==> src/rtl/lcd_hd44780_tx.sv <==
// rtl/lcd_hd44780_tx.sv - write-only HD44780 character-LCD transmitter with timed EN strobe
module lcd_hd44780_tx #(
    parameter int SETUP_CYC    = 2,
    parameter int EN_HIGH_CYC  = 12,
    parameter int HOLD_CYC     = 2,
    parameter int CMD_WAIT_CYC = 2000,
    parameter int CLR_WAIT_CYC = 82000
) (
    input  logic       i_clk,
    input  logic       i_rst_n,
    input  logic       i_valid,
    output logic       o_ready,
    input  logic       i_rs,
    input  logic [7:0] i_data,
    output logic       o_busy,
    output logic       o_lcd_rs,
    output logic       o_lcd_rw,
    output logic       o_lcd_en,
    output logic [7:0] o_lcd_data
);

    localparam int CW = $clog2(CLR_WAIT_CYC + 1);

    typedef enum logic [2:0] {
        S_IDLE,
        S_SETUP,
        S_PULSE,
        S_HOLD,
        S_WAIT
    } state_t;

    state_t          state;
    state_t          state_nxt;
    logic [CW-1:0]   cnt;
    logic [CW-1:0]   cnt_load;
    logic            cnt_reload;
    logic            cnt_done;
    logic            long_wait;
    logic            accept;
    logic            en_nxt;

    assign cnt_done = (cnt == CW'(1));
    assign accept   = (state == S_IDLE) && i_valid;
    assign o_lcd_rw = 1'b0;

    always_ff @(posedge i_clk) begin
        if (!i_rst_n) begin
            state <= S_IDLE;
        end else begin
            state <= state_nxt;
        end
    end

    // Each state's length is loaded on entry and the state ends when the count reaches 1.
    always_comb begin
        state_nxt  = state;
        cnt_load   = '0;
        cnt_reload = 1'b0;
        case (state)
            S_IDLE: begin
                if (i_valid) begin
                    state_nxt  = S_SETUP;
                    cnt_load   = CW'(SETUP_CYC);
                    cnt_reload = 1'b1;
                end
            end
            S_SETUP: begin
                if (cnt_done) begin
                    state_nxt  = S_PULSE;
                    cnt_load   = CW'(EN_HIGH_CYC);
                    cnt_reload = 1'b1;
                end
            end
            S_PULSE: begin
                if (cnt_done) begin
                    state_nxt  = S_HOLD;
                    cnt_load   = CW'(HOLD_CYC);
                    cnt_reload = 1'b1;
                end
            end
            S_HOLD: begin
                if (cnt_done) begin
                    state_nxt  = S_WAIT;
                    cnt_load   = long_wait ? CW'(CLR_WAIT_CYC) : CW'(CMD_WAIT_CYC);
                    cnt_reload = 1'b1;
                end
            end
            S_WAIT: begin
                if (cnt_done) begin
                    state_nxt  = S_IDLE;
                    cnt_reload = 1'b1;
                end
            end
            default: begin
                state_nxt  = S_IDLE;
                cnt_reload = 1'b1;
            end
        endcase
    end

    // EN is registered from the next state so the pin never sees a combinational path.
    always_comb begin
        o_ready = (state == S_IDLE);
        o_busy  = (state != S_IDLE);
        en_nxt  = (state_nxt == S_PULSE);
    end

    always_ff @(posedge i_clk) begin
        if (!i_rst_n) begin
            cnt        <= '0;
            o_lcd_en   <= 1'b0;
            o_lcd_rs   <= 1'b0;
            o_lcd_data <= 8'h00;
            long_wait  <= 1'b0;
        end else begin
            o_lcd_en <= en_nxt;
            if (cnt_reload) begin
                cnt <= cnt_load;
            end else if (cnt != '0) begin
                cnt <= cnt - CW'(1);
            end
            if (accept) begin
                o_lcd_rs   <= i_rs;
                o_lcd_data <= i_data;
                // Clear display / return home need the long execution wait.
                long_wait  <= !i_rs && (i_data[7:2] == 6'b0) && (i_data[1:0] != 2'b00);
            end
        end
    end

endmodule
==> config.mk <==
export PLATFORM = asap7
export DESIGN_NAME = lcd_hd44780_tx
export DESIGN_NICKNAME = d
export VERILOG_FILES = /design/src/rtl/lcd_hd44780_tx.sv
export SDC_FILE = /design/constraint.sdc
export NUM_CORES = 1
export LEC_CHECK = 0
export BUFFER_PORTS_ARGS = -buffer_cell BUFx2_ASAP7_75t_R
export CAP_MARGIN = 20
export CORE_ASPECT_RATIO = 1.25
export CORE_MARGIN = 2.5
export CORE_UTILIZATION = 50
export CORNER = BC
export CTS_CLUSTER_DIAMETER = 40
export DETAILED_ROUTE_END_ITERATION = 10
export GPL_ROUTABILITY_DRIVEN = 0
export PLACE_DENSITY_LB_ADDON = 0.25
export SYNTH_ARGS = -nofsm -noshare
export SYNTH_HDL_FRONTEND = slang
export SYNTH_SLANG_ARGS = --single-unit
==> constraint.sdc <==
# times in ps, capacitances in fF
create_clock -name i_clk -period 200 [get_ports i_clk]
set_input_delay 20 -clock i_clk [delete_from_list [all_inputs] [get_ports i_clk]]
set_output_delay 20 -clock i_clk [all_outputs]
set_load 1 [all_outputs]
==> results of run 1 <==
## registers in the layout, summed over array words and instances (netlist names)
signal      cells
o_lcd_en        1
state           3
o_lcd_rs        1
long_wait       1
o_lcd_data      8
cnt            17
## cells by family after synthesis
logic type,Yosys count
AND/OR/NAND/NOR,60
AO/OA/AOI/OAI,52
buffers and inverters,37
flip-flops,31
XOR/XNOR,8
other,1
## power by group through the flow
stage	sequential, W	clock (W)	combinational, W
after floorplan	0.000417	0	0.000748
after global placement	0.000396	0	0.000968
after detailed placement	0.000397	0	0.000979
after CTS	0.000386	0.000218	0.000984
after global routing	0.000390	0.000225	0.00103
final	0.000385	0.000217	0.000994
## critical path: stages (launching register included)
cell and delay, ps:
DFFHQNx1_ASAP7_75t_R 44, AND5x2_ASAP7_75t_R 34, AND5x2_ASAP7_75t_R 33, AOI21x1_ASAP7_75t_R 24, AOI21x1_ASAP7_75t_R 16, BUFx6f_ASAP7_75t_R 17, OA21x2_ASAP7_75t_R 17
## routing by layer
layer | wire [um] | track usage
M7 | 0 | 0
M5 | 13 | 0.0121
M4 | 69 | 0.0348
M6 | 0 | 0
M3 | 265 | 0.0939
M2 | 176 | 0.0770
## worst max path at each step
stage                to  cells after the start  startpoint
2_1_floorplan   cnt[10]                      6      cnt[8]
3_3_place_gp    cnt[15]                      5     cnt[13]
3_5_place_dp    cnt[12]                      5     cnt[13]
4_1_cts        o_lcd_en                      5     cnt[13]
5_1_grt          cnt[3]                      6     cnt[10]
6_report         cnt[2]                      6     cnt[10]
## timing repair
action	CTS	global route
resized for setup	1	2
hold endpoints to repair	0	5
hold buffers	0	5
endpoints found under the setup margin	1	12
setup buffers	0	3
## layout by cell type (no fill, tap or decap)
cell                   n
BUFx3_ASAP7_75t_R     34
BUFx2_ASAP7_75t_R     33
OA211x2_ASAP7_75t_R   17
AND3x1_ASAP7_75t_R    24
NOR2x1_ASAP7_75t_R     6
AO21x1_ASAP7_75t_R    11
INVx1_ASAP7_75t_R     24
OA21x2_ASAP7_75t_R    14
AOI21x1_ASAP7_75t_R    6
OR5x1_ASAP7_75t_R      1
AND4x1_ASAP7_75t_R     4
OR4x1_ASAP7_75t_R      1
BUFx12_ASAP7_75t_R     3
BUFx6f_ASAP7_75t_R     1
AND4x2_ASAP7_75t_R     5
OA221x2_ASAP7_75t_R    1
OR4x2_ASAP7_75t_R      1
XNOR2x2_ASAP7_75t_R    7
AND5x1_ASAP7_75t_R     3
DFFHQNx1_ASAP7_75t_R  28
NAND2x1_ASAP7_75t_R    5
NAND3x1_ASAP7_75t_R    2
DFFHQNx2_ASAP7_75t_R   3
AO32x1_ASAP7_75t_R     1
AOI211x1_ASAP7_75t_R   1
XNOR2x1_ASAP7_75t_R    1
OAI21x1_ASAP7_75t_R    1
TIELOx1_ASAP7_75t_R    1
AND5x2_ASAP7_75t_R     2
AND2x2_ASAP7_75t_R     6
## area by class of cell
| type | instances | area [um^2] |
|---|---|---|
| clock buffers | 8 | 1.06 |
| fillers | 209 | 15.7 |
| inverters | 24 | 1.05 |
| multi-input cells | 120 | 13.2 |
| flip-flops and latches | 31 | 9.08 |
| well taps | 56 | 1.63 |
| tie cells | 1 | 0.0437 |
| repair buffers | 63 | 5.16 |
## per-stage QoR
stage                     area, um^2   util  cells
after floorplan                 24.6      -    189
after global placement          29.5  0.628    287
after detailed placement        29.5  0.628    287
after CTS                       30.6  0.651    295
after global routing            31.2  0.665    303
final                           31.2  0.665    303
==> summary.txt, run 1 <==
Hold path
  • Count of cells along the worst hold path: 2
  • Worst min-delay path class: in -> reg
  • Worst min-delay path endpoint: o_lcd_data[3]
  • Min-Delay Startpoint: i_data[3]

GRT
  • Via count of the first global-routing pass: 1900
  • Overall overflow remaining after global route: 0
  • First-pass GRT wire length: 840 um
  • Maximum number of pins on one net before global-route repair: 22
  • Overall track demand over capacity in global routing: 0.0447

Logic synthesis
  • Netlist Area Pre-Place: 24.6 um^2
  • Count of cell types in the netlist: 28
  • Sequential-to-total area share from yosys stat: 0.368
  • Yosys synthesis warning count: 1
  • Portion of synthesized cell area occupied by the leading cell type: 0.368
  • Most frequent cells after synthesis: DFFHQNx1_ASAP7_75t_R, AND3x1_ASAP7_75t_R, INVx1_ASAP7_75t_R
  • Total nets after synthesis: 201
  • Most frequently used cell type in the post-synthesis netlist: DFFHQNx1_ASAP7_75t_R
  • Top cells by area in the synthesized netlist: DFFHQNx1_ASAP7_75t_R, AND3x1_ASAP7_75t_R, OA211x2_ASAP7_75t_R
  • Mapped Avg Cell Area: 0.130 um^2
  • Share of the synthesized netlist area taken by xor and xnor gates: 0.0528
  • Synthesis-stage register bit count: 31
  • Cell count after synthesis: 189
  • Asr flop ratio synth: 0
  • Flip-flop cell with the highest count after synthesis: DFFHQNx1_ASAP7_75t_R
  • Fraction of the mapped netlist area in simple logic gates: 0.250
  • Cell type contributing the most total cell area after synthesis: DFFHQNx1_ASAP7_75t_R
  • Compound-cell area share of the yosys netlist: 0.233
  • Dominant combinational cell family by area after synthesis: simple AND/OR/NAND/NOR gates
  • Fraction of the mapped netlist area in adder cells: 0

CTS
  • Max Buffers Root-to-Sink: 2
  • Number of levels the H-tree was split into: 2
  • Clock tree sinks: 31
  • Library cell used as clock root buffer: BUFx2_ASAP7_75t_R
  • Clock tree from TritonCTS: built
  • Clock input transition at the sequential cells of the worst setup and hold paths: 22 ps
  • Number of buffers inserted during clock tree synthesis: 5
  • Worst skew pair latency: 37 ps

Detailed routing
  • Count of TritonRoute iterations in the first routing pass: 4
  • Overall via count from detail_route: 1943
  • Number of DRC markers in iteration 0: 20
  • Number of nets with antenna violations after routing: 0
  • DRC violation count after routing: 0
  • Average vias per placed instance: 6.41
  • Wire length per cell after detailed routing: 1.73 um
  • Total routed wirelength: 524 um

Timing
  • Final count of hold timing violations: 0
  • Transition time at the pin with the least slew margin: 58.0 ps
  • Period utilization: 0.974
  • Max transition margin: 0.819
  • Worst Hold Margin: 2.21 ps
  • Final total negative setup slack: 0 ps
  • Setup skew after layout: 2.73 ps
  • Setup-violating endpoint count in the final report: 0
  • Final Critical Period: 195 ps
  • Peak Freq: 5.13 GHz
  • Unrepaired setup endpoints after global routing: no
  • Final Worst Setup Slack: 5.24 ps
  • Final Max Slew Viols: 0

Setup path
  • Slack of the worst reg-to-reg path: 5 ps
  • Required time at the endpoint of the critical path: 230 ps
  • WS Path Type: reg -> reg
  • Max Fanout on Critical Path: 12
  • Count of cells along the worst register-to-register path: 6
  • Critical path startpoint category: flop
  • End of the worst register-to-register path: cnt[2]
  • Reg-to-Reg Start: cnt[10]
  • Arrival time worst endpoint: 225 ps
  • Crit end category: flop

Power and ir drop
  • Switching power total: 0.000556 W
  • Pwr Total: 0.00160 W
  • Largest voltage drop on the vdd net: 9110 uV
  • Pwr Density: 51200 nW/um^2
  • Part of the total power dissipated in combinational logic: 0.623
  • Switching share of power: 0.348
  • Clock network power share: 0.136
  • Internal portion of total power: 0.00104 W
  • Fraction of power consumed by sequential logic: 0.241
  • Static power due to leakage: 21.4 nW

Job
  • Max-capacitance violation count: 0

Die
  • Boundary Pins: 25
  • Standard-cell rows: 28
  • Total core area: 46.9 um^2
  • Overall die width: 11.3 um
  • Die Area: 145 um^2
  • Initial core utilization: 0.523
  • Vert. Die Dim: 12.8 um

Cells and area
  • Area Growth Syn to Fin: 27.1%
  • # diodes: 0
  • Ratio of cells with drive above 1 in the final layout: 0.514
  • Final net count: 258

Status
  • Result of the run: finished, final reports clean

Place
  • Port Buffers: 23
  • Detailed Place HPWL: 411 um
  • Post-place setup slack: -2.76 ps
(Power assumes the default switching activity.)
==> inputs of run 2 (changes only) <==
CTS_BUF_LIST = BUFx4_ASAP7_75t_R   (was unset)
==> summary.txt, run 2 (synthesis gave the netlist of run 1 again) <==
Status
  • Result of the run: finished, final reports clean

Cells and area
  • Post-route cell area: 31.0 um^2 (-0.84%)
  • Register with the most flip-flops: cnt
  • Max reg flops: 17 (unchanged)
  • Ratio of cells with drive above 1 in the final layout: 0.514 (about the same)
  • Largest registers: cnt: 17 flops, o_lcd_data: 8 flops, state: 3 flops
  • Layout filler cell count: 212 (+1.4%)
  • Area Growth Syn to Fin: 26.0%
  • Final net count: 260 (+0.78%)
  • # diodes: 0 (unchanged)
  • Leading cell type in the layout, fill and taps excluded: BUFx3_ASAP7_75t_R
  • Most frequent cells in the layout: BUFx3_ASAP7_75t_R, BUFx2_ASAP7_75t_R, DFFHQNx1_ASAP7_75t_R, INVx1_ASAP7_75t_R, AND3x1_ASAP7_75t_R

Timing
  • Transition time at the pin with the least slew margin: 57.9 ps (-0.0715 ps)
  • Setup-violating endpoint count in the final report: 0 (unchanged)
  • Setup skew after layout: 2.12 ps (-0.603 ps)
  • Worst Hold Margin: 0.955 ps (-1.26 ps)
  • Final count of hold timing violations: 0 (unchanged)
  • Unrepaired setup endpoints after global routing: no
  • Final Critical Period: 194 ps (-0.617 ps)
  • Peak Freq: 5.15 GHz (+0.32%)
  • Period utilization: 0.971 (-0.00308)
  • Final Max Slew Viols: 0 (unchanged)
  • Max transition margin: 0.819 (about the same)
  • Final Worst Setup Slack: 5.85 ps (+0.617 ps)

CTS
  • Number of levels the H-tree was split into: 2 (unchanged)
  • Clock input transition at the sequential cells of the worst setup and hold paths: 15 ps (-7 ps)
  • Max Buffers Root-to-Sink: 2 (unchanged)
  • Clock tree from TritonCTS: built
  • Number of buffers inserted during clock tree synthesis: 5 (unchanged)
  • Worst skew pair latency: 40 ps (+3 ps)
  • Library cell used as clock root buffer: BUFx4_ASAP7_75t_R
  • Clock tree sinks: 31 (unchanged)

Detailed routing
  • Total routed wirelength: 525 um (+0.19%)
  • Wire length per cell after detailed routing: 1.72 um (-0.47%)
  • Count of TritonRoute iterations in the first routing pass: 4 (unchanged)
  • Number of DRC markers in iteration 0: 34 (+70%)
  • Number of nets with antenna violations after routing: 0 (unchanged)
  • Average vias per placed instance: 6.38 (-0.50%)
  • DRC violation count after routing: 0 (unchanged)
  • Overall via count from detail_route: 1946 (+0.15%)

Die
  • Total core area: 46.9 um^2 (unchanged)
  • Standard-cell rows: 28 (unchanged)
  • Vert. Die Dim: 12.8 um (unchanged)
  • Die Area: 145 um^2 (unchanged)
  • Initial core utilization: 0.523 (unchanged)
  • Boundary Pins: 25 (unchanged)
  • Overall die width: 11.3 um (unchanged)

Setup path
  • End of the worst register-to-register path: cnt[2]
  • Largest stage delay on the critical path: 42 ps (-2 ps)
  • Crit-path cells: AND5x2 > AND5x2 > AOI21x1 > OA211x2 > OA21x2
  • Count of cells along the worst register-to-register path: 5 (-1)
  • Total number of cells along the worst setup path: 5 (-1)
  • Largest delay share family, worst path: compound AO/OA/AOI/OAI gates
  • CP max-delay cell: DFFHQNx1_ASAP7_75t_R
  • Max Fanout on Critical Path: 12 (unchanged)
  • Reg-to-Reg Start: cnt[10]
  • Slack of the worst reg-to-reg path: 6 ps (about the same)
  • Critical path startpoint category: flop
  • Required time at the endpoint of the critical path: 238 ps (+8 ps)
  • WS Path Type: reg -> reg
  • Combined buffer and inverter count along the critical path: 0 (-1)
  • Crit end category: flop
  • Most prevalent standard cell on the critical path: AND5x2_ASAP7_75t_R
  • Arrival time worst endpoint: 232 ps (+7 ps)

GRT
  • Via count of the first global-routing pass: 1939 (+2.1%)
  • Overall overflow remaining after global route: 0 (unchanged)
  • Maximum number of pins on one net before global-route repair: 22 (unchanged)
  • First-pass GRT wire length: 858 um (+2.1%)
  • Overall track demand over capacity in global routing: 0.0457 (+0.000915)

Power and ir drop
  • Static power due to leakage: 20.9 nW (-2.3%)
  • Largest voltage drop on the vdd net: 7980 uV (-12%)
  • Pwr Density: 49300 nW/um^2 (-3.7%)

Hold path
  • Min-Delay Startpoint: i_data[0]
  • Worst min-delay path endpoint: o_lcd_data[0]
  • Worst min-delay path class: in -> reg
  • Count of cells along the worst hold path: 2 (unchanged)

Place
  • Port Buffers: 23 (unchanged)
  • Post-DP Area: 29.5 um^2 (unchanged)
  • Detailed Place HPWL: 411 um (unchanged)
  • Post-place setup slack: -2.76 ps (unchanged)

Job
  • Max-capacitance violation count: 0 (unchanged)
-- run 2: cell count changes in the layout (fill, tap and decap cells not counted) --
cell / before / now
BUFx3_ASAP7_75t_R: 34 / 33
BUFx12_ASAP7_75t_R: 3 / 0
BUFx2_ASAP7_75t_R: 33 / 31
INVx2_ASAP7_75t_R: 0 / 3
DFFHQNx1_ASAP7_75t_R: 28 / 29
BUFx4_ASAP7_75t_R: 0 / 5
DFFHQNx2_ASAP7_75t_R: 3 / 2
-- run 2: worst register-to-register path: cells and delay by family, from the launching register on --
kind             cells  stage delay, ps
AO/OA/AOI/OAI        3              82
flip-flops           1              42
AND/OR/NAND/NOR      2              68
-- run 2: routing by layer --
metal | global-route usage | wire length, um | vias up
M4 | 0.0351 | 73 | 17
M2 | 0.0767 | 170 | 1047
M3 | 0.0964 | 267 | 99
M7 | 0 | 0 | -
M1 | - | - | 783
M5 | 0.0141 | 13 | 0
M6 | 0 | 0 | 0
-- run 2: repair_timing --
| item | CTS | global route |
|---|---|---|
| setup endpoints to repair | 0 | 14 |
| resized for setup | 0 | 2 |
| setup buffers | 0 | 2 |
| hold buffers | 7 | 1 |
| hold endpoints to repair | 7 | 1 |
-- run 2: cell type report --
type	count	area, um^2	share of cell area
multi-input cells	120	13.2	0.426
flip-flops and latches	31	9.07	0.293
repair buffers	65	5.29	0.171
well taps	56	1.63	0.0528
inverters	24	1.05	0.0339
clock buffers	5	0.510	0.0165
clock inverters	3	0.175	0.00565
tie cells	1	0.0437	0.00141
-- run 2: worst max-delay path by stage --
stage              from  endpoint
4_1_cts         cnt[13]  o_lcd_en
5_1_grt        state[1]    cnt[0]
3_5_place_dp    cnt[13]   cnt[12]
3_3_place_gp    cnt[13]   cnt[15]
2_1_floorplan    cnt[8]   cnt[10]
6_report        cnt[10]    cnt[2]
-- run 2: power by group --
group          switching [W]  leakage [nW]  internal [W]
sequential         0.0000394          5.13      0.000347
clock              0.0000825         0.478     0.0000646
combinational       0.000431          15.3      0.000561
total               0.000553          20.9      0.000973
-- run 2: per-stage QoR --
step | std cells | power [W] | setup TNS (ps) | utilization
2_1_floorplan | 189 | 0.00116 | 0 | -
3_3_place_gp | 287 | 0.00136 | -0.384 | 0.628
3_5_place_dp | 287 | 0.00138 | -10.0 | 0.628
4_1_cts | 302 | 0.00152 | 0 | 0.653
5_1_grt | 305 | 0.00158 | 0 | 0.659
6_report | 305 | 0.00153 | 0 | 0.659
==> inputs of run 3 (changes only) <==
BUFFER_PORTS_ARGS = -buffer_cell BUFx4_ASAP7_75t_R   (was -buffer_cell BUFx2_ASAP7_75t_R)
CORE_ASPECT_RATIO = 0.7   (was 1.25)
==> summary.txt, run 3 (synthesis gave the netlist of run 1 again) <==
Timing
  • Final count of hold timing violations: 0 (unchanged)
  • Unrepaired setup endpoints after global routing: no
  • Period utilization: 0.980 (+0.00893)
  • Final Max Slew Viols: 0 (unchanged)
  • Final Critical Period: 196 ps (+1.79 ps)
  • Final total negative setup slack: 0 ps (unchanged)
  • Max transition margin: 0.808 (-0.0108)
  • Setup skew after layout: 2.22 ps (+0.0951 ps)
  • Setup-violating endpoint count in the final report: 0 (unchanged)
  • Peak Freq: 5.10 GHz (-0.91%)
  • Transition time at the pin with the least slew margin: 61.4 ps (+3.47 ps)

Setup path
  • Max Fanout on Critical Path: 5 (-7)
  • Reg-to-Reg Start: cnt[6]
  • End of the worst register-to-register path: cnt[13]
  • Origin of the worst setup path: cnt[6]
  • Arrival time worst endpoint: 230 ps (-2 ps)
  • Slack of the worst reg-to-reg path: 4 ps (-2 ps)
  • WS Path Type: reg -> reg
  • Required time at the endpoint of the critical path: 234 ps (-4 ps)
  • Crit end category: flop
  • Critical path startpoint category: flop
  • Count of cells along the worst register-to-register path: 6 (+1)
  • Capturing element of the worst setup path: cnt[13]

Detailed routing
  • Total routed wirelength: 529 um (+0.76%)
  • DRC violation count after routing: 0 (unchanged)
  • Average vias per placed instance: 7.12 (+12%)
  • Overall via count from detail_route: 1945 (-0.051%)
  • Count of TritonRoute iterations in the first routing pass: 3 (-1)
  • Wire length per cell after detailed routing: 1.94 um (+13%)
  • Number of nets with antenna violations after routing: 0 (unchanged)
  • Number of DRC markers in iteration 0: 74 (+120%)

Die
  • Boundary Pins: 25 (unchanged)
  • Die Area: 145 um^2 (+0.49%)
  • Total core area: 44.9 um^2 (-4.3%)
  • Overall die width: 13.4 um (+19%)
  • Initial core utilization: 0.547 (+0.0238)
  • Vert. Die Dim: 10.9 um (-15%)
  • Standard-cell rows: 20 (-29%)

Cells and area
  • # diodes: 0 (unchanged)
  • Most frequent cells in the layout: DFFHQNx1_ASAP7_75t_R, BUFx4_ASAP7_75t_R, INVx1_ASAP7_75t_R, BUFx3_ASAP7_75t_R, AND3x1_ASAP7_75t_R
  • Area Growth Syn to Fin: 21.9%
  • Max reg flops: 17 (unchanged)
  • Leading cell type in the layout, fill and taps excluded: DFFHQNx1_ASAP7_75t_R
  • Ratio of cells with drive above 1 in the final layout: 0.485 (-0.0291)
  • Layout filler cell count: 226 (+6.6%)
  • Largest registers: cnt: 17 flops, o_lcd_data: 8 flops, state: 3 flops
  • Register with the most flip-flops: cnt
  • Final net count: 244 (-6.2%)

Job
  • Max-capacitance violation count: 0 (unchanged)

GRT
  • First-pass GRT wire length: 865 um (+0.82%)
  • Overall overflow remaining after global route: 0 (unchanged)
  • Maximum number of pins on one net before global-route repair: 22 (unchanged)
  • Overall track demand over capacity in global routing: 0.0447 (-0.000961)
  • Via count of the first global-routing pass: 1789 (-7.7%)

Power and ir drop
  • Pwr Density: 49700 nW/um^2 (+0.82%)
  • Static power due to leakage: 20.6 nW (-1.4%)
  • Pwr Total: 0.00149 W (-2.5%)
  • Largest voltage drop on the vdd net: 11300 uV (+41%)

CTS
  • Clock tree sinks: 31 (unchanged)
  • Max Buffers Root-to-Sink: 2 (unchanged)
  • Number of levels the H-tree was split into: 2 (unchanged)
  • Clock tree from TritonCTS: built
  • Quantity of hold-fixing buffers added after cts: 0 (-7)
  • Library cell used as clock root buffer: BUFx4_ASAP7_75t_R
  • Clock input transition at the sequential cells of the worst setup and hold paths: 15 ps (about the same)
  • Number of buffers inserted during clock tree synthesis: 5 (unchanged)
  • Worst skew pair latency: 41 ps (about the same)

Place
  • Detailed Place HPWL: 415 um (+0.88%)
  • Port Buffers: 23 (unchanged)

Hold path
  • Worst min-delay path class: in -> reg

Status
  • Result of the run: finished, final reports clean
==> run 3: changes by cell type in the layout (fill, tap and decap cells not counted), sizes merged <==
cell  delta
BUF     -16
==> run 3: area by class of cell <==
type	count	area [um^2]	area share
Tie cell	1	0.0437	0.00146
Tap cell	40	1.17	0.0389
Sequential cell	31	9.07	0.303
Clock buffer	5	0.510	0.0170
Inverter	24	1.05	0.0351
Clock inverter	3	0.175	0.00584
Timing Repair Buffer	49	4.74	0.158
Multi-Input combinational cell	120	13.2	0.441
==> run 3: per-stage QoR <==
stage | util | hold WS [ps] | setup WS, ps | cell area (um^2) | instances
6_report | 0.667 | 4.78 | 4.07 | 29.9 | 273
3_5_place_dp | 0.645 | 47.4 | -2.28 | 29.0 | 263
5_1_grt | 0.667 | 3.47 | 0.638 | 29.9 | 273
4_1_cts | 0.661 | 4.30 | 1.28 | 29.7 | 271
3_3_place_gp | 0.645 | 46.6 | -1.08 | 29.0 | 263
2_1_floorplan | - | 25.1 | 0.00309 | 24.6 | 189
==> run 3: critical path, cell delays in order (launching register included) <==
cell,delay [ps]
DFFHQNx1_ASAP7_75t_R,45
AND3x2_ASAP7_75t_R,30
BUFx3_ASAP7_75t_R,19
AND3x1_ASAP7_75t_R,28
AND3x1_ASAP7_75t_R,25
XNOR2x2_ASAP7_75t_R,23
AND3x1_ASAP7_75t_R,18
==> run 3: how the worst min path moves through the flow <==
stage / startpoint / to / cells after the start
global route: i_data[4] / o_lcd_data[4] / 2
finish: i_data[5] / o_lcd_data[5] / 2
detailed placement: state[2] / state[1] / 1
floorplan: i_rst_n / state[0] / 2
global placement: state[2] / state[1] / 1
CTS: i_data[3] / o_lcd_data[3] / 2
==> run 3: timing repair <==
item	CTS	global route
setup buffers	0	2
resized for setup	0	3
endpoints found under the setup margin	0	12
endpoints found under the hold margin	0	0
==> run 3: layer usage <==
metal  vias to the layer above  track usage  routed length, um
M2                        1044        0.101                197
M6                           0            0                  0
M3                         122       0.0863                259
M4                          28       0.0163                 50
M7                           -            0                  0
M1                         751            -                  -
M5                           0       0.0134                 22
==> run 3: power by group <==
group / internal (W) / total (W) / switching, W
Clock: 0.0000646 / 0.000149 / 0.0000847
Sequential: 0.000347 / 0.000387 / 0.0000394
Combinational: 0.000532 / 0.000952 / 0.000420
